This design was run with modified .lib files in place of the original ASAP7 PDK's. Gate delays, capacitances and power were changed (see the excerpt below), so these are not the results of the original ASAP7. The PDK's .lef, .gds and wire RC files are unchanged.

File: src/rtl/ac_instr_scheduler.sv
// rtl/ac_instr_scheduler.sv - two-requester round-robin instruction scheduler for the accumulator controller
module ac_instr_scheduler #(
  parameter int WIDTH   = 8,
  parameter int DEPTH   = 4,
  parameter int TIMEOUT = 15
) (
  input  logic             clk,
  input  logic             rst,
  input  logic             r0_valid,
  input  logic [2:0]       r0_instr,
  input  logic [WIDTH-1:0] r0_operand,
  output logic             r0_accept,
  output logic             r0_done,
  output logic             r0_err,
  input  logic             r1_valid,
  input  logic [2:0]       r1_instr,
  input  logic [WIDTH-1:0] r1_operand,
  output logic             r1_accept,
  output logic             r1_done,
  output logic             r1_err,
  input  logic             ctl_ready,
  output logic             ctl_new_instruction,
  output logic [2:0]       ctl_instruction,
  output logic [WIDTH-1:0] ctl_operand,
  output logic             busy,
  output logic             grant_id
);
  localparam int PW = $clog2(DEPTH);
  localparam int CW = $clog2(DEPTH + 1);
  localparam int TW = $clog2(TIMEOUT + 1);
  localparam int EW = WIDTH + 3;
  localparam logic [CW-1:0] FULL_CNT   = CW'(DEPTH);
  localparam logic [TW-1:0] TMO_CNT    = TW'(TIMEOUT);
  localparam logic [2:0]    OP_ILLEGAL = 3'b111;

  typedef enum logic [1:0] {IDLE, ISSUE, WAIT} state_t;
  state_t state;

  logic [EW-1:0] mem   [2][DEPTH];
  logic [PW-1:0] wptr  [2];
  logic [PW-1:0] rptr  [2];
  logic [CW-1:0] count [2];
  logic [EW-1:0] din   [2];
  logic [1:0]    valid, full, empty, push, pop;

  logic          grant_valid, grant_sel, last_grant;
  logic [EW-1:0] head;
  logic [2:0]    head_instr;
  logic [WIDTH-1:0] head_operand;
  logic [TW-1:0] tcnt, tcnt_next;

  assign valid  = {r1_valid, r0_valid};
  assign din[0] = {r0_instr, r0_operand};
  assign din[1] = {r1_instr, r1_operand};
  assign full   = {count[1] == FULL_CNT, count[0] == FULL_CNT};
  assign empty  = {count[1] == '0, count[0] == '0};
  assign push   = valid & ~full;
  assign pop    = grant_valid ? (grant_sel ? 2'b10 : 2'b01) : 2'b00;

  assign r0_accept = !full[0];
  assign r1_accept = !full[1];

  // With both FIFOs occupied the requester that did not win last time goes next.
  always_comb begin
    grant_valid = 1'b0;
    grant_sel   = 1'b0;
    if (state == IDLE && ctl_ready && empty != 2'b11) begin
      grant_valid = 1'b1;
      if (empty == 2'b00) grant_sel = !last_grant;
      else                grant_sel = empty[0];
    end
  end

  assign head         = mem[grant_sel][rptr[grant_sel]];
  assign head_instr   = head[EW-1:WIDTH];
  assign head_operand = head[WIDTH-1:0];
  assign tcnt_next    = tcnt + 1'b1;

  always_ff @(posedge clk) begin
    for (int i = 0; i < 2; i++) begin
      if (push[i]) mem[i][wptr[i]] <= din[i];
    end
  end

  always_ff @(posedge clk or negedge rst) begin
    if (!rst) begin
      for (int i = 0; i < 2; i++) begin
        wptr[i]  <= '0;
        rptr[i]  <= '0;
        count[i] <= '0;
      end
    end else begin
      for (int i = 0; i < 2; i++) begin
        if (push[i]) wptr[i] <= wptr[i] + 1'b1;
        if (pop[i])  rptr[i] <= rptr[i] + 1'b1;
        case ({push[i], pop[i]})
          2'b10:   count[i] <= count[i] + 1'b1;
          2'b01:   count[i] <= count[i] - 1'b1;
          default: count[i] <= count[i];
        endcase
      end
    end
  end

  always_ff @(posedge clk or negedge rst) begin
    if (!rst) begin
      state               <= IDLE;
      last_grant          <= 1'b1;
      tcnt                <= '0;
      ctl_new_instruction <= 1'b0;
      ctl_instruction     <= '0;
      ctl_operand         <= '0;
      busy                <= 1'b0;
      grant_id            <= 1'b0;
      r0_done             <= 1'b0;
      r0_err              <= 1'b0;
      r1_done             <= 1'b0;
      r1_err              <= 1'b0;
    end else begin
      r0_done <= 1'b0;
      r0_err  <= 1'b0;
      r1_done <= 1'b0;
      r1_err  <= 1'b0;
      case (state)
        IDLE: begin
          if (grant_valid) begin
            last_grant <= grant_sel;
            if (head_instr == OP_ILLEGAL) begin
              r0_done <= !grant_sel;
              r0_err  <= !grant_sel;
              r1_done <= grant_sel;
              r1_err  <= grant_sel;
            end else begin
              ctl_instruction     <= head_instr;
              ctl_operand         <= head_operand;
              ctl_new_instruction <= 1'b1;
              busy                <= 1'b1;
              grant_id            <= grant_sel;
              tcnt                <= '0;
              state               <= ISSUE;
            end
          end
        end
        ISSUE, WAIT: begin
          tcnt <= tcnt_next;
          // Timeout is checked first so it wins over a completion in the same cycle.
          if (tcnt_next == TMO_CNT) begin
            r0_done             <= !grant_id;
            r0_err              <= !grant_id;
            r1_done             <= grant_id;
            r1_err              <= grant_id;
            ctl_new_instruction <= 1'b0;
            busy                <= 1'b0;
            state               <= IDLE;
          end else if (state == ISSUE) begin
            if (!ctl_ready) begin
              ctl_new_instruction <= 1'b0;
              state               <= WAIT;
            end
          end else if (ctl_ready) begin
            r0_done <= !grant_id;
            r1_done <= grant_id;
            busy    <= 1'b0;
            state   <= IDLE;
          end
        end
        default: state <= IDLE;
      endcase
    end
  end
endmodule

File: config.mk
export PLATFORM = asap7
export DESIGN_NAME = ac_instr_scheduler
export DESIGN_NICKNAME = d
export VERILOG_FILES = /design/src/rtl/ac_instr_scheduler.sv
export SDC_FILE = /design/constraint.sdc
export NUM_CORES = 1
export LEC_CHECK = 0
export BC_NLDM_LIB_FILES = /design/modified/asap7sc7p5t_AO_RVT_FF_nldm_211120.lib /design/modified/asap7sc7p5t_INVBUF_RVT_FF_nldm_220122.lib /design/modified/asap7sc7p5t_OA_RVT_FF_nldm_211120.lib /design/modified/asap7sc7p5t_SIMPLE_RVT_FF_nldm_211120.lib /design/modified/asap7sc7p5t_SEQ_RVT_FF_nldm_220123.lib
export BUFFER_PORTS_ARGS = -buffer_cell BUFx2_ASAP7_75t_R
export CAP_MARGIN = 0
export CORE_MARGIN = 3
export CORE_UTILIZATION = 67
export CORNER = BC
export CTS_BUF_LIST = BUFx4_ASAP7_75t_R BUFx8_ASAP7_75t_R
export CTS_CLUSTER_SIZE = 40
export DETAILED_ROUTE_END_ITERATION = 8
export HOLD_SLACK_MARGIN = 15.0
export MAX_ROUTING_LAYER = M5
export PLACE_DENSITY = 0.95
export SLEW_MARGIN = 25
export SYNTH_ARGS = -nofsm -noshare
export SYNTH_HDL_FRONTEND = slang
export SYNTH_SLANG_ARGS = --single-unit
File: constraint.sdc
# times in ps, capacitances in fF
create_clock -name clk -period 950 [get_ports clk]
set_input_delay 190 -clock clk [delete_from_list [all_inputs] [get_ports clk]]
set_output_delay 190 -clock clk [all_outputs]
set_load 5 [all_outputs]
File: asap7_excerpts/config.mk
# From asap7/config.mk (excerpt)
# The design's config.mk overrides what is set with ?=.
export DONT_USE_CELLS          = *x1p*_ASAP7* *xp*_ASAP7*
export DONT_USE_CELLS          += SDF* ICG*
export PLACE_DENSITY ?= 0.60
export MIN_ROUTING_LAYER       ?= M2
export MIN_CLK_ROUTING_LAYER   ?= M4
export MAX_ROUTING_LAYER       ?= M7
File: asap7_excerpts/tech.lef
# From asap7/lef/asap7_tech_1x_201209.lef (excerpt)
LAYER M1
  TYPE ROUTING ;
  DIRECTION VERTICAL ;
  PITCH 0.036 ;
  WIDTH 0.018 ;
END M1
LAYER M2
  TYPE ROUTING ;
  DIRECTION HORIZONTAL ;
  WIDTH 0.018 ;
  PITCH 0.045 0.036 ;
END M2
LAYER M3
  TYPE ROUTING ;
  DIRECTION VERTICAL ;
  PITCH 0.036 ;
  WIDTH 0.018 ;
END M3
LAYER M4
  TYPE ROUTING ;
  DIRECTION HORIZONTAL ;
  PITCH 0.048 ;
  WIDTH 0.024 ;
END M4
LAYER M5
  TYPE ROUTING ;
  DIRECTION VERTICAL ;
  PITCH 0.048 ;
  WIDTH 0.024 ;
END M5
LAYER M6
  TYPE ROUTING ;
  DIRECTION HORIZONTAL ;
  PITCH 0.064 ;
  WIDTH 0.032 ;
END M6
LAYER M7
  TYPE ROUTING ;
  DIRECTION VERTICAL ;
  PITCH 0.064 ;
  WIDTH 0.032 ;
  TYPE ROUTING ;
  DIRECTION VERTICAL ;
END M7
# From asap7/lef/asap7sc7p5t_28_R_1x_220121a.lef (excerpt)
SITE asap7sc7p5t
  CLASS CORE ;
  SIZE 0.054 BY 0.270 ;
END asap7sc7p5t
File: asap7_excerpts/setRC.tcl
# From asap7/setRC.tcl (excerpt)
# Resistance in kohm and capacitance in fF, per um of wire. Final timing uses extracted values instead.
set_layer_rc -layer M2 -resistance 4.62311E-02 -capacitance 1.84542E-01
set_layer_rc -layer M3 -resistance 3.63251E-02 -capacitance 1.53955E-01
set_layer_rc -layer M4 -resistance 2.03083E-02 -capacitance 1.89434E-01
set_layer_rc -layer M5 -resistance 1.93005E-02 -capacitance 1.71593E-01
set_layer_rc -layer M6 -resistance 1.18619E-02 -capacitance 1.76146E-01
set_layer_rc -layer M7 -resistance 1.25311E-02 -capacitance 1.47030E-01
set_wire_rc -signal -resistance 3.23151E-02 -capacitance 1.73323E-01
set_wire_rc -clock -resistance 5.13971E-02 -capacitance 1.44549E-01
File: asap7_excerpts/modified/cells.lib
/* Modified .lib (not the original ASAP7 values) */
/* An excerpt, not the whole library; the values are the modified ones that the flow read. Cells:
   for some kinds of gate, the type with the most instances after synthesis of the first run. Some
   cells of the worst setup path after layout of the first run are included. Some of that path's
   arcs have their delay table, with only the index points near the path's slews and loads. The
   other tables are samples, cut to their first index points. Units and nominal conditions, the same
   in each file, are given once. Other cells, attributes and tables are omitted. */
/* /design/modified/asap7sc7p5t_AO_RVT_FF_nldm_211120.lib (modified) */
library (asap7sc7p5t_AO_RVT_FF_nldm_211120) {
  delay_model : table_lookup;
  capacitive_load_unit (1,ff);
  leakage_power_unit : "1pW";
  time_unit : "1ps";
  voltage_unit : "1V";
  nom_voltage : 0.77;
  lu_table_template (delay_template_7x7_x1) {
    variable_1 : input_net_transition;
    variable_2 : total_output_net_capacitance;
  }
  power_lut_template (power_template_7x7_x1) {
    variable_1 : input_transition_time;
    variable_2 : total_output_net_capacitance;
  }
  cell (AO21x1_ASAP7_75t_R) {
    area : 0.08748;
    leakage_power () {
      value : 68.0725;
    }
    pin (Y) {
      direction : output;
      function : "(A1 * A2) + (B)";
      timing () {
        related_pin : "A1";
        timing_sense : positive_unate;
        timing_type : combinational;
        cell_rise (delay_template_7x7_x1) {
          index_1 ("5, 10");
          index_2 ("0.72, 1.44, 2.88");
          values ( \
            "10.8288, 12.8265, 16.4047", \
            "11.5999, 13.6008, 17.1743" \
          );
        }
      }
      internal_power () {
        related_pin : "B";
        when : "(!A1 * !A2)";
        rise_power (power_template_7x7_x1) {
          index_1 ("5, 10");
          index_2 ("0.72, 1.44, 2.88");
          values ( \
            "0.133282, 0.139553, 0.14499", \
            "0.126883, 0.132042, 0.13767" \
          );
        }
      }
    }
    pin (A1) {
      direction : input;
      capacitance : 0.613808;
    }
    pin (A2) {
      direction : input;
      capacitance : 0.627831;
    }
    pin (B) {
      direction : input;
      capacitance : 0.628118;
    }
  }
}
/* /design/modified/asap7sc7p5t_INVBUF_RVT_FF_nldm_220122.lib (modified) */
library (asap7sc7p5t_INVBUF_RVT_FF_nldm_211120) {
  lu_table_template (delay_template_7x7_x1) {
    variable_1 : input_net_transition;
    variable_2 : total_output_net_capacitance;
  }
  cell (BUFx2_ASAP7_75t_R) {
    area : 0.0729;
    leakage_power () {
      value : 88.7182;
    }
    pin (Y) {
      direction : output;
      function : "A";
      timing () {
        related_pin : "A";
        timing_sense : positive_unate;
        timing_type : combinational;
        cell_rise (delay_template_7x7_x1) {
          index_1 ("5, 10, 20, 40");
          index_2 ("1.44, 2.88, 5.76");
          values ( \
            "15.2713, 18.0235, 22.9038", \
            "17.1062, 19.8515, 24.7347", \
            "20.3582, 23.0862, 27.9571", \
            "24.7731, 27.589, 32.4759" \
          );
        }
      }
    }
    pin (A) {
      direction : input;
      capacitance : 0.715532;
    }
  }
  cell (INVx1_ASAP7_75t_R) {
    area : 0.04374;
    leakage_power () {
      value : 18.9174;
    }
    pin (Y) {
      direction : output;
      function : "!A";
      timing () {
        related_pin : "A";
        timing_sense : negative_unate;
        timing_type : combinational;
        cell_rise (delay_template_7x7_x1) {
          index_1 ("5, 10, 20");
          index_2 ("0.72, 1.44");
          values ( \
            "5.76583, 7.9582", \
            "7.40664, 9.8251", \
            "9.7287, 12.9412" \
          );
        }
      }
    }
    pin (A) {
      direction : input;
      capacitance : 0.663205;
    }
  }
}
/* /design/modified/asap7sc7p5t_OA_RVT_FF_nldm_211120.lib (modified) */
library (asap7sc7p5t_OA_RVT_FF_nldm_211120) {
  lu_table_template (delay_template_7x7_x1) {
    variable_1 : input_net_transition;
    variable_2 : total_output_net_capacitance;
  }
  cell (OA21x2_ASAP7_75t_R) {
    area : 0.10206;
    leakage_power () {
      value : 68.6679;
    }
    pin (Y) {
      direction : output;
      function : "(A1 * B) + (A2 * B)";
      timing () {
        related_pin : "A1";
        timing_sense : positive_unate;
        timing_type : combinational;
        cell_rise (delay_template_7x7_x1) {
          index_1 ("5, 10, 20");
          index_2 ("1.44, 2.88, 5.76");
          values ( \
            "18.6205, 21.6333, 26.7939", \
            "20.3604, 23.3739, 28.5305", \
            "23.6963, 26.6787, 31.8248" \
          );
        }
      }
    }
    pin (A1) {
      direction : input;
      capacitance : 0.766763;
    }
    pin (A2) {
      direction : input;
      capacitance : 0.804128;
    }
    pin (B) {
      direction : input;
      capacitance : 0.789038;
    }
  }
}
/* /design/modified/asap7sc7p5t_SIMPLE_RVT_FF_nldm_211120.lib (modified) */
library (asap7sc7p5t_SIMPLE_RVT_FF_nldm_250407) {
  lu_table_template (delay_template_7x7) {
    variable_1 : input_net_transition;
    variable_2 : total_output_net_capacitance;
  }
  power_lut_template (power_template_7x7) {
    variable_1 : input_transition_time;
    variable_2 : total_output_net_capacitance;
  }
  cell (AND2x2_ASAP7_75t_R) {
    area : 0.08748;
    cell_leakage_power : 85.9061;
    leakage_power () {
      value : 85.9061;
    }
    pin (Y) {
      direction : output;
      function : "(A * B)";
      timing () {
        related_pin : "A";
        timing_sense : positive_unate;
        timing_type : combinational;
        cell_rise (delay_template_7x7) {
          index_1 ("5, 10, 20");
          index_2 ("1.44, 2.88, 5.76");
          values ( \
            "17.0054, 19.9172, 24.9401", \
            "18.1404, 21.0495, 26.0658", \
            "20.1661, 23.0906, 28.1218" \
          );
        }
      }
    }
    pin (A) {
      direction : input;
      capacitance : 0.684288;
    }
    pin (B) {
      direction : input;
      capacitance : 0.698183;
    }
  }
  cell (NAND2x1_ASAP7_75t_R) {
    area : 0.08748;
    cell_leakage_power : 43.8137;
    leakage_power () {
      value : 43.8137;
    }
    pin (Y) {
      direction : output;
      function : "(!A) + (!B)";
      timing () {
        related_pin : "A";
        timing_sense : negative_unate;
        timing_type : combinational;
        cell_rise (delay_template_7x7) {
          index_1 ("40, 80, 160");
          index_2 ("0.72, 1.44, 2.88, 5.76");
          values ( \
            "18.8014, 22.3128, 28.3629, 38.1786", \
            "25.7949, 30.4006, 38.3691, 51.2046", \
            "36.395, 42.5075, 52.9983, 69.7982" \
          );
        }
      }
    }
    pin (A) {
      direction : input;
      capacitance : 1.40267;
    }
    pin (B) {
      direction : input;
      capacitance : 1.40471;
    }
  }
  cell (NOR2x1_ASAP7_75t_R) {
    area : 0.08748;
    cell_leakage_power : 24.7714;
    leakage_power () {
      value : 24.7714;
    }
    pin (Y) {
      direction : output;
      function : "(!A * !B)";
      timing () {
        related_pin : "A";
        timing_sense : negative_unate;
        timing_type : combinational;
        cell_rise (delay_template_7x7) {
          index_1 ("5, 10");
          index_2 ("0.72, 1.44, 2.88");
          values ( \
            "5.90341, 7.54702, 10.7617", \
            "6.96379, 8.65986, 11.8906" \
          );
        }
      }
      internal_power () {
        related_pin : "B";
        rise_power (power_template_7x7) {
          index_1 ("5, 10");
          index_2 ("0.72, 1.44, 2.88");
          values ( \
            "0.594433, 0.60817, 0.619219", \
            "0.579159, 0.590551, 0.605565" \
          );
        }
      }
    }
    pin (A) {
      direction : input;
      capacitance : 1.39448;
    }
    pin (B) {
      direction : input;
      capacitance : 1.41336;
    }
  }
  cell (OR2x2_ASAP7_75t_R) {
    area : 0.08748;
    pin (Y) {
      direction : output;
      function : "(A) + (B)";
      timing () {
        related_pin : "B";
        timing_sense : positive_unate;
        timing_type : combinational;
        cell_rise (delay_template_7x7) {
          index_1 ("20, 40");
          index_2 ("2.88, 5.76");
          values ( \
            "20.9687, 25.2823", \
            "25.0529, 29.436" \
          );
        }
      }
    }
    pin (A) {
      direction : input;
      capacitance : 0.643013;
    }
    pin (B) {
      direction : input;
      capacitance : 0.640687;
    }
  }
  cell (OR3x1_ASAP7_75t_R) {
    area : 0.08748;
    cell_leakage_power : 61.1576;
    leakage_power () {
      value : 61.1576;
    }
    pin (Y) {
      direction : output;
      function : "(A) + (B) + (C)";
    }
    pin (A) {
      direction : input;
      capacitance : 0.732138;
    }
    pin (B) {
      direction : input;
      capacitance : 0.686769;
    }
    pin (C) {
      direction : input;
      capacitance : 0.72382;
    }
  }
  cell (TIEHIx1_ASAP7_75t_R) {
    area : 0.04374;
    cell_leakage_power : 0.536205;
    leakage_power () {
      value : 0.536205;
    }
    pin (H) {
      direction : output;
      function : "1";
    }
  }
  cell (XNOR2x2_ASAP7_75t_R) {
    area : 0.16038;
    cell_leakage_power : 157.452;
    leakage_power () {
      value : 157.452;
    }
    pin (Y) {
      direction : output;
      function : "(A * B) + (!A * !B)";
      timing () {
        related_pin : "A";
        timing_sense : non_unate;
        timing_type : combinational;
        cell_rise (delay_template_7x7) {
          index_1 ("5, 10");
          index_2 ("1.44, 2.88, 5.76");
          values ( \
            "17.8324, 19.7823, 23.2832", \
            "18.826, 20.7806, 24.278" \
          );
        }
      }
    }
    pin (A) {
      direction : input;
      capacitance : 1.2554;
    }
    pin (B) {
      direction : input;
      capacitance : 1.17663;
    }
  }
}
/* /design/modified/asap7sc7p5t_SEQ_RVT_FF_nldm_220123.lib (modified) */
library (asap7sc7p5t_SEQ_RVT_FF_nldm_220123) {
  lu_table_template (delay_template_7x7) {
    variable_1 : input_net_transition;
    variable_2 : total_output_net_capacitance;
  }
  power_lut_template (passive_power_template_7x1) {
    variable_1 : input_transition_time;
  }
  cell (DFFASRHQNx1_ASAP7_75t_R) {
    area : 0.37908;
    pin (QN) {
      direction : output;
      function : "IQN";
      timing () {
        related_pin : "CLK";
        timing_sense : non_unate;
        timing_type : rising_edge;
        cell_fall (delay_template_7x7) {
          index_1 ("5, 10, 20, 40");
          index_2 ("2.88, 5.76, 11.52");
          values ( \
            "62.1863, 74.9986, 95.6612", \
            "64.2317, 77.0401, 97.7019", \
            "67.9618, 80.7709, 101.429", \
            "73.4648, 86.2843, 106.955" \
          );
        }
      }
    }
    pin (CLK) {
      direction : input;
      capacitance : 0.483026;
    }
    pin (D) {
      direction : input;
      capacitance : 0.598492;
    }
    pin (RESETN) {
      direction : input;
      capacitance : 0.770793;
    }
    pin (SETN) {
      direction : input;
      capacitance : 1.11788;
    }
    ff (IQN,IQNN) {
      clear : "!SETN";
      clocked_on : "CLK";
      next_state : "!D";
      preset : "!RESETN";
    }
  }
  cell (DFFHQNx1_ASAP7_75t_R) {
    area : 0.2916;
    leakage_power () {
      value : 88.9118;
    }
    pin (QN) {
      direction : output;
      function : "IQN";
    }
    pin (CLK) {
      direction : input;
      capacitance : 0.50113;
      internal_power () {
        when : "(!D * !QN)";
        fall_power (passive_power_template_7x1) {
          index_1 ("5, 10, 20");
          values ( \
            "0.569352, 0.564756, 0.560666" \
          );
        }
      }
    }
    pin (D) {
      direction : input;
      capacitance : 0.596496;
    }
    ff (IQN,IQNN) {
      clocked_on : "CLK";
      next_state : "!D";
    }
  }
}
# results with the modified .lib
Word level (Yosys, flattened, before mapping)
Memory sizes are Yosys's and may differ from the RTL's.
Cells that the tools add are included.

word-level totals
  output and inout bits = 20
  bits in registers = 39
  input port bits = 27
  memory bits (writable) = 88
  memories kept = 1
  word-level logic and storage cells = 140

cells by class
  bitwise operators = 7
  mux-type cells = 57
  $lt $le $gt $ge = 6
  add/sub/neg operators = 9
  reductions and logical operators = 23
  eq/ne operators = 19

memory list
  memory  depth  bits a word  rd ports  clocked after memory_dff  write ports  RTL line  text
  mem     2      44           1         0                         2            39        logic [EW-1:0] mem [2][DEPTH];

operator list
  kind                                                      number
  2-to-1 mux 44 bit                                         2
  demux 11 bit (select 2 bit)                               2
  2-to-1 mux 11 bit                                         4
  2-to-1 mux 1 bit                                          25
  binary-select mux 11 bit (select 2 bit)                   1
  2-to-1 mux 2 bit                                          11
  != test 3 bit, second input constant                      4
  one-hot mux 1 bit (2 select lines)                        6
  one-hot mux 3 bit (2 select lines)                        2
  AND reduction 5 bit                                       2
  == test 3 bit, second input constant                      3
  greater-or-equal comparator 3 bit, second input constant  3
  inverter 2 -> 3 bit                                       3
  adder 2 x 1 -> 2 bit, second input constant               4
  2-to-1 mux 4 bit                                          2
  != test 4 bit, second input constant                      2
  one-hot mux 4 bit (2 select lines)                        1
  adder 3 x 1 -> 3 bit, second input constant               2
  == test 2 x 1 -> 1 bit, second input constant             3
  == test 2 bit, second input constant                      3
  zero test 3 bit                                           2
  < comparator 3 x 1 -> 1 bit, second input constant        2
  != test 2 bit, second input constant                      3
  AND reduction 3 bit                                       2
  16 further kinds                                          27

Depth between registers and ports, before layout
Gate-level depths: netlist of the first run.

  depth in word-level cells = 16
  mapped depth = 10
  gate-level depth less buffers = 7

Least setup slack after synthesis of the first run
OpenSTA, ideal clock, no wires.

  kind = in2reg
  start point = input ctl_ready
  end point = register ctl_operand[0]
  setup time = 19.5 ps
  stages on the path = 8
  setup slack = 531.2 ps
  path buffers = 1
  arrival time = 399.3 ps
  required time = 930.5 ps
  cell sequence = AND3x2 > AND4x1 > AOI21x1 > OA211x2 > NOR3x2 > AO21x2 > BUFx6f > AO22x2

between the ends
  word-level cells in the longest chain between the ends = 14
  elaborated cells between the ends (all ways) = 16
  classes of those cells = eq/ne (1); mux (8); bitwise (3); reduce/logical (3); memory (1)

ends and longest elaborated chain
  item                                                  RTL line  text
  start, declared                                       21        input logic ctl_ready,
  logical AND 1 bit (*) (2 in a row)                    67        if (state == IDLE && ctl_ready && empty != 2'b11) begin
  2-to-1 mux 1 bit                                      67
  inverter 1 -> 2 bit (implied by the code)             74        assign head = mem[grant_sel][rptr[grant_sel]];
  2-to-1 mux 2 bit (implied by the code) (3 in a row)   74
  inverter 2 -> 3 bit (implied by the code)             74
  binary-select mux 11 bit (select 2 bit)               74
  2-to-1 mux 11 bit (implied by the code) (2 in a row)  74
  == test 3 bit                                         128       if (head_instr == OP_ILLEGAL) begin
  inverter 1 bit (no line)                              -
  AND reduction 3 bit (no line)                         -
  end signal, assigned                                  135       ctl_operand <= head_operand;
  end, declared                                         24        output logic [WIDTH-1:0] ctl_operand,

Every way passes the cells marked *; elsewhere a longest branch is shown, timed or not. The select of a mux whose other input is x is not followed.
A chain may end at the register's enable or synchronous reset.

Worst setup path in the final report of the first run
  start point = register count[0] (netlist name)
  end point = output r1_accept

between the ends
  word-level cells in the longest chain between the ends = 2

ends and longest elaborated chain
  item                             RTL line  text
  start, declared                  42        logic [CW-1:0] count [2];
  start signal, assigned by index  97        2'b10: count[i] <= count[i] + 1'b1;
  start signal, assigned by index  98        2'b01: count[i] <= count[i] - 1'b1;
  start signal, assigned by index  99        default: count[i] <= count[i];
  == test 3 bit                    55        assign full = {count[1] == FULL_CNT, count[0] == FULL_CNT};
  zero test 1 bit                  61        assign r1_accept = !full[1];
  end, declared                    18        output logic r1_accept,

Every way passes these cells.

Use of the excerpt's cells after synthesis of the first run
instances and area
  cell                           number  area of all instances (um^2)
  AO21x1                         97      8.486
  DFFHQNx1                       88      25.661
  NOR2x1                         88      7.698
  OR3x1                          82      7.173
  INVx1                          46      2.012
  DFFASRHQNx1                    39      14.784
  BUFx2                          33      2.406
  AND2x2                         25      2.187
  XNOR2x2                        16      2.566
  NAND2x1                        11      0.962
  OA21x2                         9       0.919
  OR2x2                          5       0.437
  TIEHIx1                        1       0.044
  types not in the excerpt (23)  85      10.818
  all cells                      625     86.153

Cell delays on the worst setup path of the routed design of the first run
With extracted wires. A load is pins plus wire; the timer also models wire resistance, so a delay can differ from the table's value at that load.

launch
  kind = reg2out
  launch clock arrival = 74.2 ps

arc by arc
  cell         pins       edge in and out  input wire delay (ps)  slew at the input (ps)  fanout  output load (fF)  cell delay (ps)  output arrival (ps)
  DFFASRHQNx1  CLK -> QN  rise -> fall     0.0                    15.2                    7       10.80             96.1             170.3
  NAND2x1      A -> Y     fall -> rise     1.4                    90.5                    2       1.50              32.3             204.0
  OR2x2        B -> Y     rise -> rise     0.1                    34.2                    3       3.06              24.0             228.1
  BUFx2        A -> Y     rise -> rise     0.2                    14.6                    1       5.47              25.2             253.5

at the end point
  arrival time = 254.5 ps
  required time = 760.0 ps
  setup slack = 505.5 ps

# results with the modified .lib
==> results of run 1 <==
[synthesized netlist by cell type (6+ instances only)]
| master | count |
|---|---|
| AND3x1 | 16 |
| AND5x1 | 16 |
| NAND2x1 | 11 |
| INVx1 | 46 |
| XNOR2x2 | 16 |
| BUFx2 | 33 |
| OA21x2 | 9 |
| DFFASRHQNx1 | 39 |
| OR3x1 | 82 |
| AND2x2 | 25 |
| DFFHQNx1 | 88 |
| NOR2x1 | 88 |
| AO21x1 | 97 |
| BUFx6f | 6 |
[cells by family after synthesis]
logic type / Yosys count / synth area share
DFF: 127 / 0.4695
xor gates and xnor gates: 16 / 0.02979
other: 1 / 0.0005077
buffers and inverters: 85 / 0.06143
and+or+nand+nor: 256 / 0.2777
AOI/OAI and AO/OA: 140 / 0.1611
[through the flow]
step                        util  cells
after floorplan                -    663
after global placement    0.7233    753
after detailed placement  0.7233    753
after CTS                 0.7576    785
after global routing      0.7576    785
final                     0.7576    785
[routing by layer]
layer	global-route usage	vias to the layer above	share of wire
M1	-	2224	-
M2	0.1391	3169	0.33
M3	0.1466	372	0.53
M4	0.02595	49	0.11
M5	0.02122	0	0.034
M6	-	0	0
M7	-	-	0
[critical path, delay by kind of cell, from the launching register on]
family	cells	cell delay, ps
buffers and inverters	1	25
and+or+nand+nor	2	56
DFF	1	96
[layout make-up]
cell class                      instances  area share
Sequential cell                       127      0.4273
Multi-Input combinational cell        412      0.4265
Timing Repair Buffer                   47     0.03635
Clock buffer                           20     0.03620
Tap cell                               82     0.02526
Inverter                               46     0.02126
Tie cell                               39     0.01802
Clock inverter                         12    0.009088
[state kept, by name, summed over array words and instances, names as in the netlist]
register / cells
mem: 88
ctl_operand: 8
count: 6
rptr: 4
tcnt: 4
wptr: 4
ctl_instruction: 3
state: 2
busy: 1
ctl_new_instruction: 1
grant_id: 1
last_grant: 1
r0_done: 1
r0_err: 1
r1_done: 1
r1_err: 1
[worst max-delay path by stage]
stage	to	cells past startpoint
2_1_floorplan	ctl_operand[0]$_DFFE_PN0P_	8
3_3_place_gp	tcnt[1]$_DFFE_PN0P_	8
3_5_place_dp	tcnt[1]$_DFFE_PN0P_	8
4_1_cts	r1_accept	3
5_1_grt	r1_accept	3
6_report	r1_accept	3
[report_power, final]
part           internal [mW]  switching (mW)
sequential             0.295           0.110
combinational          0.249           0.281
clock                 0.0736          0.0819
total                  0.617           0.473
==> results.sh, run 1 <==
export IMPL_outcome="finished clean"
export IMPL_hp_class="reg2reg"
export IMPL_setup_tns_final_ps=0
export IMPL_hold_end="busy$_DFFE_PN0P_"
export IMPL_rows=41
export IMPL_crit_path_start="count[0]$_DFFE_PN0P_"
export IMPL_drtIter0Drc=183
export IMPL_crit_chain="NAND2x1 > OR2x2 > BUFx2"
export IMPL_r2r_cells=7
export IMPL_routedWlPerCell_um=2.183
export IMPL_pwr_density_cell_nw_per_um2=11530
export IMPL_start_kind="register"
export IMPL_io_pins=47
export IMPL_vias=5814
export IMPL_diodes=0
export IMPL_yosys_cell_types_count=36
export IMPL_cts_htree_levels=4
export IMPL_cp_required_ps=760
export IMPL_rsz0062_at_grt="false"
export IMPL_place_port_buffers=46
export IMPL_cts_buffers=17
export IMPL_post_route_period_util=0.4678
export IMPL_ys_seq_elements=127
export IMPL_rrSetupSlack_ps=511
export IMPL_ctsHoldBuffers=0
export IMPL_cts_tree="built"
export IMPL_reg2reg_to="tcnt[1]$_DFFE_PN0P_"
export IMPL_max_slew_margin=0.3677
export IMPL_clock_fmax_mhz=2250
export IMPL_finalSetupViolations=0
export IMPL_path_class="reg2out"
export IMPL_ys_seq_area_frac=0.4695
export IMPL_critPathMaxStageDelay_ps=96
export IMPL_synth_ff_type="DFFHQNx1"
export IMPL_final_cell_mix="97 x AO21x1, 88 x NOR2x1, 88 x DFFHQNx1"
export IMPL_m4_length_um=184
export IMPL_grt_max_degree=46
export IMPL_worst_slack_ps=505.5
export IMPL_cts_root_buf="BUFx4"
export IMPL_gp_congestion=0.6149
export IMPL_dieArea_um2=300.6
export IMPL_placed_area_um2=90.37
export IMPL_first_pass_iters=4
export IMPL_core_area_um2=124.9
export IMPL_drt_wl_total_um=1714
export IMPL_grtUsageTotal=0.08954
export IMPL_synth_warnings=1
export IMPL_netlist_area_leader_share=0.2979
export IMPL_fillers=560
export IMPL_synth_area_um2=86.15
export IMPL_reg2reg_from="rptr[0]$_DFFE_PN0P_"
export IMPL_area_delta_synth_final_pct=9.867
export IMPL_power_leakage_nw=39.37
export IMPL_grt_pass1_vias=5367
export IMPL_drc=0
export IMPL_multi_input_area_um2=40.37
export IMPL_syn_area_per_cell_um2=0.1378
export IMPL_initial_core_util=0.6896
export IMPL_drv_slew=0
export IMPL_finish_instance_area_um2=94.65
export IMPL_final_hold_viol_count=0
export IMPL_overflow=0
export IMPL_hpwl_um=1228
export IMPL_clk_path_buf_depth=2
export IMPL_clkTransAtPathRegs_ps=15
export IMPL_register_area_um2=40.44
export IMPL_fin_skew_ps=4.421
export IMPL_peakVddDrop_mv=6.474
export IMPL_synthCells=625
export IMPL_wl_m2_um=565
export IMPL_worstMarginPinSlew_ps=202.3
export IMPL_ctsResizeCount=0
export IMPL_critPathArrivalTime_ps=254
export IMPL_die_h_um=17.34
export IMPL_fin_hold_ws_ps=53.07
export IMPL_worstPathMaxFanout=7
export IMPL_fp_dieW_um=17.34
export IMPL_wl_m3_um=905
export IMPL_holdPathStages=1
export IMPL_layout_drive_gt1_share=0.2162
export IMPL_cts_setup_buffers=0
export IMPL_numClockSinks=127
export IMPL_ant_nets=0
export IMPL_maxCapViolCount=0
export IMPL_fin_crit_ps=444.5
export IMPL_vias_per_cell=7.406
export IMPL_layout_commonest_cell="AO21x1"
export IMPL_clock_latency_ps=75
export IMPL_dp_worst_setup_slack_ps=440.6
export IMPL_num_nets_final=717
export IMPL_hp_start="busy$_DFFE_PN0P_"
export IMPL_synth_area_top_cells="DFFHQNx1 30%, DFFASRHQNx1 17%, AO21x1 9.8%, NOR2x1 8.9%, OR3x1 8.3%"
export IMPL_slowest_stage="DFFASRHQNx1"
export IMPL_netlist_top_cell_by_area="DFFHQNx1"
export IMPL_end_kind="primary output"
export IMPL_power_total_mw=1.091
export IMPL_grt_pass1_wl_um=2696
export IMPL_synthArstFlopShare=0.3071
Power figures use the tool's default switching activity.
==> inputs of run 2 (changes only) <==
--- a/config.mk
+++ b/config.mk
@@ -5,18 +5,19 @@
 export SDC_FILE = /design/constraint.sdc
 export NUM_CORES = 1
 export LEC_CHECK = 0
+export ABC_AREA = 1
 export BC_NLDM_LIB_FILES = /design/modified/asap7sc7p5t_AO_RVT_FF_nldm_211120.lib /design/modified/asap7sc7p5t_INVBUF_RVT_FF_nldm_220122.lib /design/modified/asap7sc7p5t_OA_RVT_FF_nldm_211120.lib /design/modified/asap7sc7p5t_SIMPLE_RVT_FF_nldm_211120.lib /design/modified/asap7sc7p5t_SEQ_RVT_FF_nldm_220123.lib
 export BUFFER_PORTS_ARGS = -buffer_cell BUFx2_ASAP7_75t_R
 export CAP_MARGIN = 0
 export CORE_MARGIN = 3
-export CORE_UTILIZATION = 67
+export CORE_UTILIZATION = 62
 export CORNER = BC
 export CTS_BUF_LIST = BUFx4_ASAP7_75t_R BUFx8_ASAP7_75t_R
 export CTS_CLUSTER_SIZE = 40
 export DETAILED_ROUTE_END_ITERATION = 8
 export HOLD_SLACK_MARGIN = 15.0
 export MAX_ROUTING_LAYER = M5
-export PLACE_DENSITY = 0.95
+export PLACE_DENSITY = 0.89
 export SLEW_MARGIN = 25
 export SYNTH_ARGS = -nofsm -noshare
 export SYNTH_HDL_FRONTEND = slang
==> constraint.sdc (replaced) <==
# times in ps, capacitances in fF
create_clock -name clk -period 447 [get_ports clk]
set_input_delay 89.4 -clock clk [delete_from_list [all_inputs] [get_ports clk]]
set_output_delay 89.4 -clock clk [all_outputs]
set_load 5 [all_outputs]
# results with the modified .lib
==> run 2 against run 1 <==
Against the previous run:
- first-iteration DRC count down 20%
- combinational power rose to 2.5 times the previous value
- setup slack worse by 460 ps
- critical path type is now reg2reg
- largest cell class is now multi-input combinational cells
- highest routed layer unchanged
- sequential power up 98%
==> results.sh, run 2 <==
export IMPL_outcome="finished clean"
export IMPL_clk_path_buf_depth=2
export IMPL_first_pass_iters=4
export IMPL_drv_slew=0
export IMPL_hpwl_um=1237
export IMPL_io_pins=47
export IMPL_layout_drive_gt1_share=0.1647
export IMPL_syn_area_per_cell_um2=0.1329
export IMPL_power_leakage_nw=37.65
export IMPL_hold_end="mem[0][12]$_DFFE_PP_"
export IMPL_grt_pass1_vias=5341
export IMPL_yosys_area_share_xor_xnor=0.02717
export IMPL_vias=5736
export IMPL_initial_core_util=0.6420
export IMPL_synthMostInstantiatedCell="AO21x1"
export IMPL_fin_skew_ps=4.776
export IMPL_hp_class="in2reg"
export IMPL_grt_pass1_wl_um=2634
export IMPL_synth_warnings=1
export IMPL_netlist_area_leader_share=0.2898
export IMPL_end_kind="register"
export IMPL_netlist_top_cell_by_area="DFFHQNx1"
export IMPL_synth_area_top_cells="DFFHQNx1 29%, DFFASRHQNx1 17%, AO21x1 14%, NOR2x1 12%, AOI21x1 11%"
export IMPL_num_nets_final=768
export IMPL_cts_root_buf="BUFx4"
export IMPL_synthArstFlopShare=0.3071
export IMPL_grt_max_degree=40
export IMPL_critPathArrivalTime_ps=458
export IMPL_rows=43
export IMPL_cts_setup_buffers=0
export IMPL_netSwitchingFraction=0.4517
export IMPL_clock_fmax_mhz=2482
export IMPL_place_port_buffers=46
export IMPL_die_h_um=17.95
export IMPL_rrSetupSlack_ps=44
export IMPL_ys_seq_area_frac=0.4568
export IMPL_core_area_um2=137.9
export IMPL_numClockSinks=127
export IMPL_reg2reg_from="state[1]$_DFFE_PN0P_"
export IMPL_largest_register_ffs=88
export IMPL_setup_tns_final_ps=0
export IMPL_hp_start="r0_operand[1]"
export IMPL_layout_commonest_cell="AO21x1"
export IMPL_post_route_period_util=0.9014
export IMPL_clock_latency_ps=75
export IMPL_worstPathMaxFanout=16
export IMPL_path_class="reg2reg"
export IMPL_synthSimpleGateAreaFrac=0.1762
export IMPL_vias_per_cell=6.837
export IMPL_netSwitchingPower_mw=1.119
export IMPL_diodes=0
export IMPL_power_total_mw=2.476
export IMPL_pwr_density_cell_nw_per_um2=25220
export IMPL_synthCells=666
export IMPL_r2r_cells=11
export IMPL_fin_crit_ps=402.9
export IMPL_clkPwrFrac=0.133
export IMPL_synth_area_um2=88.54
export IMPL_area_delta_synth_final_pct=10.90
export IMPL_drt_wl_total_um=1628
export IMPL_placed_area_um2=93.94
export IMPL_synthAdderAreaFrac=0
export IMPL_holdPathStages=3
export IMPL_cts_htree_levels=4
export IMPL_register_area_um2=40.44
export IMPL_grtUsageTotal=0.08133
export IMPL_drc=0
export IMPL_synth_comb_area_leader="compound AO/OA/AOI/OAI gates"
export IMPL_synth_compound_area_frac=0.2727
export IMPL_reg2reg_to="ctl_operand[5]$_DFFE_PN0P_"
export IMPL_finish_instance_area_um2=98.20
export IMPL_ys_seq_elements=127
export IMPL_cts_buffers=17
export IMPL_gp_congestion=0.6382
export IMPL_drtIter0Drc=147
export IMPL_overflow=0
export IMPL_final_hold_viol_count=0
export IMPL_ctsHoldBuffers=0
export IMPL_max_slew_margin=0.3098
export IMPL_clkTransAtPathRegs_ps=15
export IMPL_synth_ff_type="DFFHQNx1"
export IMPL_intPower_mw=1.358
export IMPL_start_kind="register"
export IMPL_worstMarginPinSlew_ps=220.9
export IMPL_yosys_cell_types_count=25
export IMPL_dieArea_um2=322.2
export IMPL_cts_tree="built"
export IMPL_rsz0062_at_grt="false"
export IMPL_finalSetupViolations=0
export IMPL_fp_dieW_um=17.95
export IMPL_synth_common_cells="141 x AO21x1, 123 x NOR2x1, 88 x DFFHQNx1"
export IMPL_multi_input_area_um2=42.15
export IMPL_fillers=680
export IMPL_final_cell_mix="141 x AO21x1, 123 x NOR2x1, 88 x DFFHQNx1"
export IMPL_routedWlPerCell_um=1.940
export IMPL_ctsResizeCount=0
export IMPL_power_share_sequential=0.324
export IMPL_ant_nets=0
export IMPL_peakVddDrop_mv=8.062
export IMPL_p_comb_frac=0.543
export IMPL_maxCapViolCount=0
export IMPL_cp_required_ps=502
==> run 2: cell type report <==
| type | instances | area share |
|---|---|---|
| Tap cell | 86 | 0.02554 |
| Clock inverter | 11 | 0.008463 |
| Multi-Input combinational cell | 432 | 0.4293 |
| Sequential cell | 127 | 0.4119 |
| Clock buffer | 20 | 0.03489 |
| Inverter | 70 | 0.03133 |
| Tie cell | 39 | 0.01737 |
| Timing Repair Buffer | 54 | 0.04128 |
==> run 2: stage by stage <==
stage | worst slack, ps | instances | util | hold slack [ps]
after floorplan | 111.2 | 704 | - | 42.37
after global placement | 39.65 | 808 | 0.6811 | 43.39
after detailed placement | 31.65 | 808 | 0.6811 | 43.84
after CTS | 47.36 | 839 | 0.7119 | 26.24
after global routing | 31.17 | 839 | 0.7119 | 24.41
final | 44.09 | 839 | 0.7119 | 28.47
==> run 2: worst max-delay path, cell delays in order (launching register included) <==
cell and delay (ps):
DFFASRHQNx1 84, NAND3x1 27, AOI211x1 37, BUFx3 36, AO21x1 47, AOI21x1 13
AOI22x1 17, NOR2x1 13, AOI21x1 31, BUFx3 48, NOR2x1 14, AOI21x1 9
==> run 2: power by group through the flow <==
| stage | registers, mW | clock network [mW] | logic [mW] |
|---|---|---|---|
| 2_1_floorplan | 0.793 | 0 | 1.22 |
| 3_3_place_gp | 0.807 | 0 | 1.32 |
| 3_5_place_dp | 0.812 | 0 | 1.34 |
| 4_1_cts | 0.802 | 0.331 | 1.35 |
| 5_1_grt | 0.814 | 0.346 | 1.41 |
| 6_report | 0.802 | 0.329 | 1.35 |
==> run 2: logic make-up after synthesis <==
family | after synthesis
AO/OA/AOI/OAI | 241
AND/OR/NAND/NOR | 176
flip-flops | 127
buffers and inverters | 106
XOR/XNOR | 15
other | 1
==> run 2: routing by layer <==
metal | GRT usage | wire (µm) | vias to the layer above
M2 | 0.1454 | 638 | 3090
M7 | - | 0 | -
M1 | - | - | 2287
M4 | 0.02337 | 187 | 46
M5 | 0.02173 | 52 | 0
M6 | - | 0 | 0
M3 | 0.1147 | 749 | 313
==> run 2: worst max path at each step <==
stage / start / to / depth (start not counted) / slack, ps
after floorplan: count[4]$_DFFE_PN0P_ / ctl_instruction[0]$_DFFE_PN0P_ / 11 / 111
after global placement: ctl_ready / ctl_operand[5]$_DFFE_PN0P_ / 12 / 40
after detailed placement: ctl_ready / ctl_operand[6]$_DFFE_PN0P_ / 12 / 32
after CTS: state[1]$_DFFE_PN0P_ / ctl_operand[5]$_DFFE_PN0P_ / 11 / 47
after global routing: state[1]$_DFFE_PN0P_ / ctl_operand[6]$_DFFE_PN0P_ / 11 / 31
final: state[1]$_DFFE_PN0P_ / ctl_operand[5]$_DFFE_PN0P_ / 11 / 44
==> inputs of run 3 (changes only) <==
--- a/config.mk
+++ b/config.mk
@@ -7,7 +7,7 @@
 export LEC_CHECK = 0
 export ABC_AREA = 1
 export BC_NLDM_LIB_FILES = /design/modified/asap7sc7p5t_AO_RVT_FF_nldm_211120.lib /design/modified/asap7sc7p5t_INVBUF_RVT_FF_nldm_220122.lib /design/modified/asap7sc7p5t_OA_RVT_FF_nldm_211120.lib /design/modified/asap7sc7p5t_SIMPLE_RVT_FF_nldm_211120.lib /design/modified/asap7sc7p5t_SEQ_RVT_FF_nldm_220123.lib
-export BUFFER_PORTS_ARGS = -buffer_cell BUFx2_ASAP7_75t_R
+export BUFFER_PORTS_ARGS = -buffer_cell BUFx3_ASAP7_75t_R
 export CAP_MARGIN = 0
 export CORE_MARGIN = 3
 export CORE_UTILIZATION = 62
# results with the modified .lib
==> run 3 against run 2 <==
Against the previous run:
- clock power is essentially flat
- critical path depth is 3 higher
- utilization increased by 0.50 points
- sequential share of layout area is 0.29 points lower
- global-route usage up 0.12 points
- critical path type unchanged
- largest cell class unchanged
- fmax is 0.99% higher
==> results.sh, run 3 (synthesis results as in run 2) <==
export IMPL_outcome="finished clean"
export IMPL_grt_max_degree=40
export IMPL_numClockSinks=127
export IMPL_core_area_um2=137.9
export IMPL_fin_hold_ws_ps=19.75
export IMPL_fin_skew_ps=4.981
export IMPL_cts_buffers=17
export IMPL_crit_family="compound AO/OA/AOI/OAI gates"
export IMPL_drtIter0Drc=118
export IMPL_power_leakage_nw=38.93
export IMPL_vias_per_cell=6.943
export IMPL_start_kind="register"
export IMPL_first_pass_iters=4
export IMPL_slowest_stage="DFFASRHQNx1"
export IMPL_grt_pass1_wl_um=2677
export IMPL_crit_chain="INVx1 > NOR2x1 > AOI21x1 > NOR2x1 > INVx2 > AOI21x1 > AOI21x1 > AOI21x1 > AOI22x1 > NOR2x1 > AOI21x1 > BUFx3 > NOR2x1 > AOI21x1"
export IMPL_overflow=0
export IMPL_clk_path_buf_depth=2
export IMPL_clkTransAtPathRegs_ps=14
export IMPL_worstPathMaxFanout=17
export IMPL_placed_area_um2=94.61
export IMPL_r2r_cells=14
export IMPL_hpwl_um=1256
export IMPL_dieArea_um2=322.2
export IMPL_drt_wl_total_um=1657
export IMPL_max_slew_margin=0.3119
export IMPL_gp_congestion=0.6505
export IMPL_num_nets_final=768
export IMPL_crit_top_cell="AOI21x1"
export IMPL_cts_setup_buffers=0
export IMPL_initial_core_util=0.6420
export IMPL_layout_drive_gt1_share=0.1609
export IMPL_layout_commonest_cell="AO21x1"
export IMPL_critPathMaxStageDelay_ps=73
export IMPL_cts_root_buf="BUFx4"
export IMPL_place_port_buffers=46
export IMPL_pwr_density_cell_nw_per_um2=25210
export IMPL_worstMarginPinSlew_ps=220.2
export IMPL_peakVddDrop_mv=8.169
export IMPL_maxCapViolCount=0
export IMPL_area_delta_synth_final_pct=11.68
export IMPL_drv_slew=0
export IMPL_ant_nets=0
export IMPL_rrSetupSlack_ps=48
export IMPL_hp_class="in2async"
export IMPL_post_route_period_util=0.8925
export IMPL_ctsResizeCount=0
export IMPL_path_class="reg2reg"
export IMPL_end_kind="register"
export IMPL_worst_slack_ps=48.04
export IMPL_fillers=656
export IMPL_drc=0
export IMPL_final_hold_viol_count=0
export IMPL_clock_fmax_mhz=2507
export IMPL_power_total_mw=2.493
export IMPL_finalSetupViolations=0
export IMPL_dp_worst_setup_slack_ps=44.08
export IMPL_die_h_um=17.95
export IMPL_final_cell_mix="141 x AO21x1, 123 x NOR2x1, 88 x DFFHQNx1"
export IMPL_cts_htree_levels=4
export IMPL_finish_instance_area_um2=98.88
export IMPL_fp_dieW_um=17.95
export IMPL_io_pins=47
export IMPL_largest_register_ffs=88
export IMPL_cp_required_ps=503
export IMPL_rsz0062_at_grt="false"
export IMPL_setup_tns_final_ps=0
export IMPL_diodes=0
export IMPL_vias=5818
export IMPL_reg2reg_to="ctl_operand[7]$_DFFE_PN0P_"
export IMPL_rows=43
export IMPL_routedWlPerCell_um=1.977
export IMPL_ctsHoldBuffers=0
export IMPL_critPathArrivalTime_ps=455
export IMPL_reg2reg_from="count[1]$_DFFE_PN0P_"
export IMPL_cts_tree="built"
export IMPL_critPathBufInv=3
export IMPL_fin_crit_ps=399.0
export IMPL_grtUsageTotal=0.08258
export IMPL_grt_pass1_vias=5407
export IMPL_clock_latency_ps=75
[run 3: power breakdown]
| group | internal (mW) | switching, mW |
|---|---|---|
| combinational | 0.589 | 0.774 |
| sequential | 0.624 | 0.178 |
| clock | 0.165 | 0.162 |
[run 3: how the worst max path moves through the flow]
stage          depth (start not counted)                             end            startpoint  slack, ps
2_1_floorplan                         11  ctl_instruction[0]$_DFFE_PN0P_  count[4]$_DFFE_PN0P_        111
3_3_place_gp                          12      ctl_operand[4]$_DFFE_PN0P_             ctl_ready         51
3_5_place_dp                          12      ctl_operand[7]$_DFFE_PN0P_             ctl_ready         44
4_1_cts                               14      ctl_operand[7]$_DFFE_PN0P_  count[1]$_DFFE_PN0P_         51
5_1_grt                               14      ctl_operand[7]$_DFFE_PN0P_  count[0]$_DFFE_PN0P_         32
6_report                              14      ctl_operand[7]$_DFFE_PN0P_  count[1]$_DFFE_PN0P_         48
[run 3: cell type report]
type,count,area (µm²),area share
sequential,127,40.44,0.4090
clock buffer,22,3.776,0.03819
multi-input combinational,432,42.15,0.4263
tie,39,1.706,0.01725
tap,86,2.508,0.02536
clock inverter,8,0.4957,0.005013
inverter,70,3.076,0.03111
timing repair buffer,54,4.724,0.04777
[run 3: worst register-to-register path, stage delays in order, from the launching register on]
cell and delay, ps:
DFFASRHQNx1 73, INVx1 19, NOR2x1 18, AOI21x1 13, NOR2x1 9, INVx2 27, AOI21x1 16, AOI21x1 51
AOI21x1 18, AOI22x1 17, NOR2x1 13, AOI21x1 31, BUFx3 48, NOR2x1 19, AOI21x1 10
[run 3: layer usage]
metal | part of all wire | vias up | global-route usage | routed length, µm
M5 | 0.025 | 0 | 0.01863 | 41
M2 | 0.38 | 3176 | 0.1482 | 630
M4 | 0.12 | 39 | 0.02252 | 191
M1 | - | 2286 | - | -
M3 | 0.48 | 317 | 0.1194 | 792
M7 | 0 | - | - | 0
M6 | 0 | 0 | - | 0
[run 3: metrics by stage]
| stage | util | std cells |
|---|---|---|
| 2_1_floorplan | - | 704 |
| 5_1_grt | 0.7169 | 838 |
| 6_report | 0.7169 | 838 |
| 3_3_place_gp | 0.6859 | 808 |
| 4_1_cts | 0.7169 | 838 |
| 3_5_place_dp | 0.6859 | 808 |
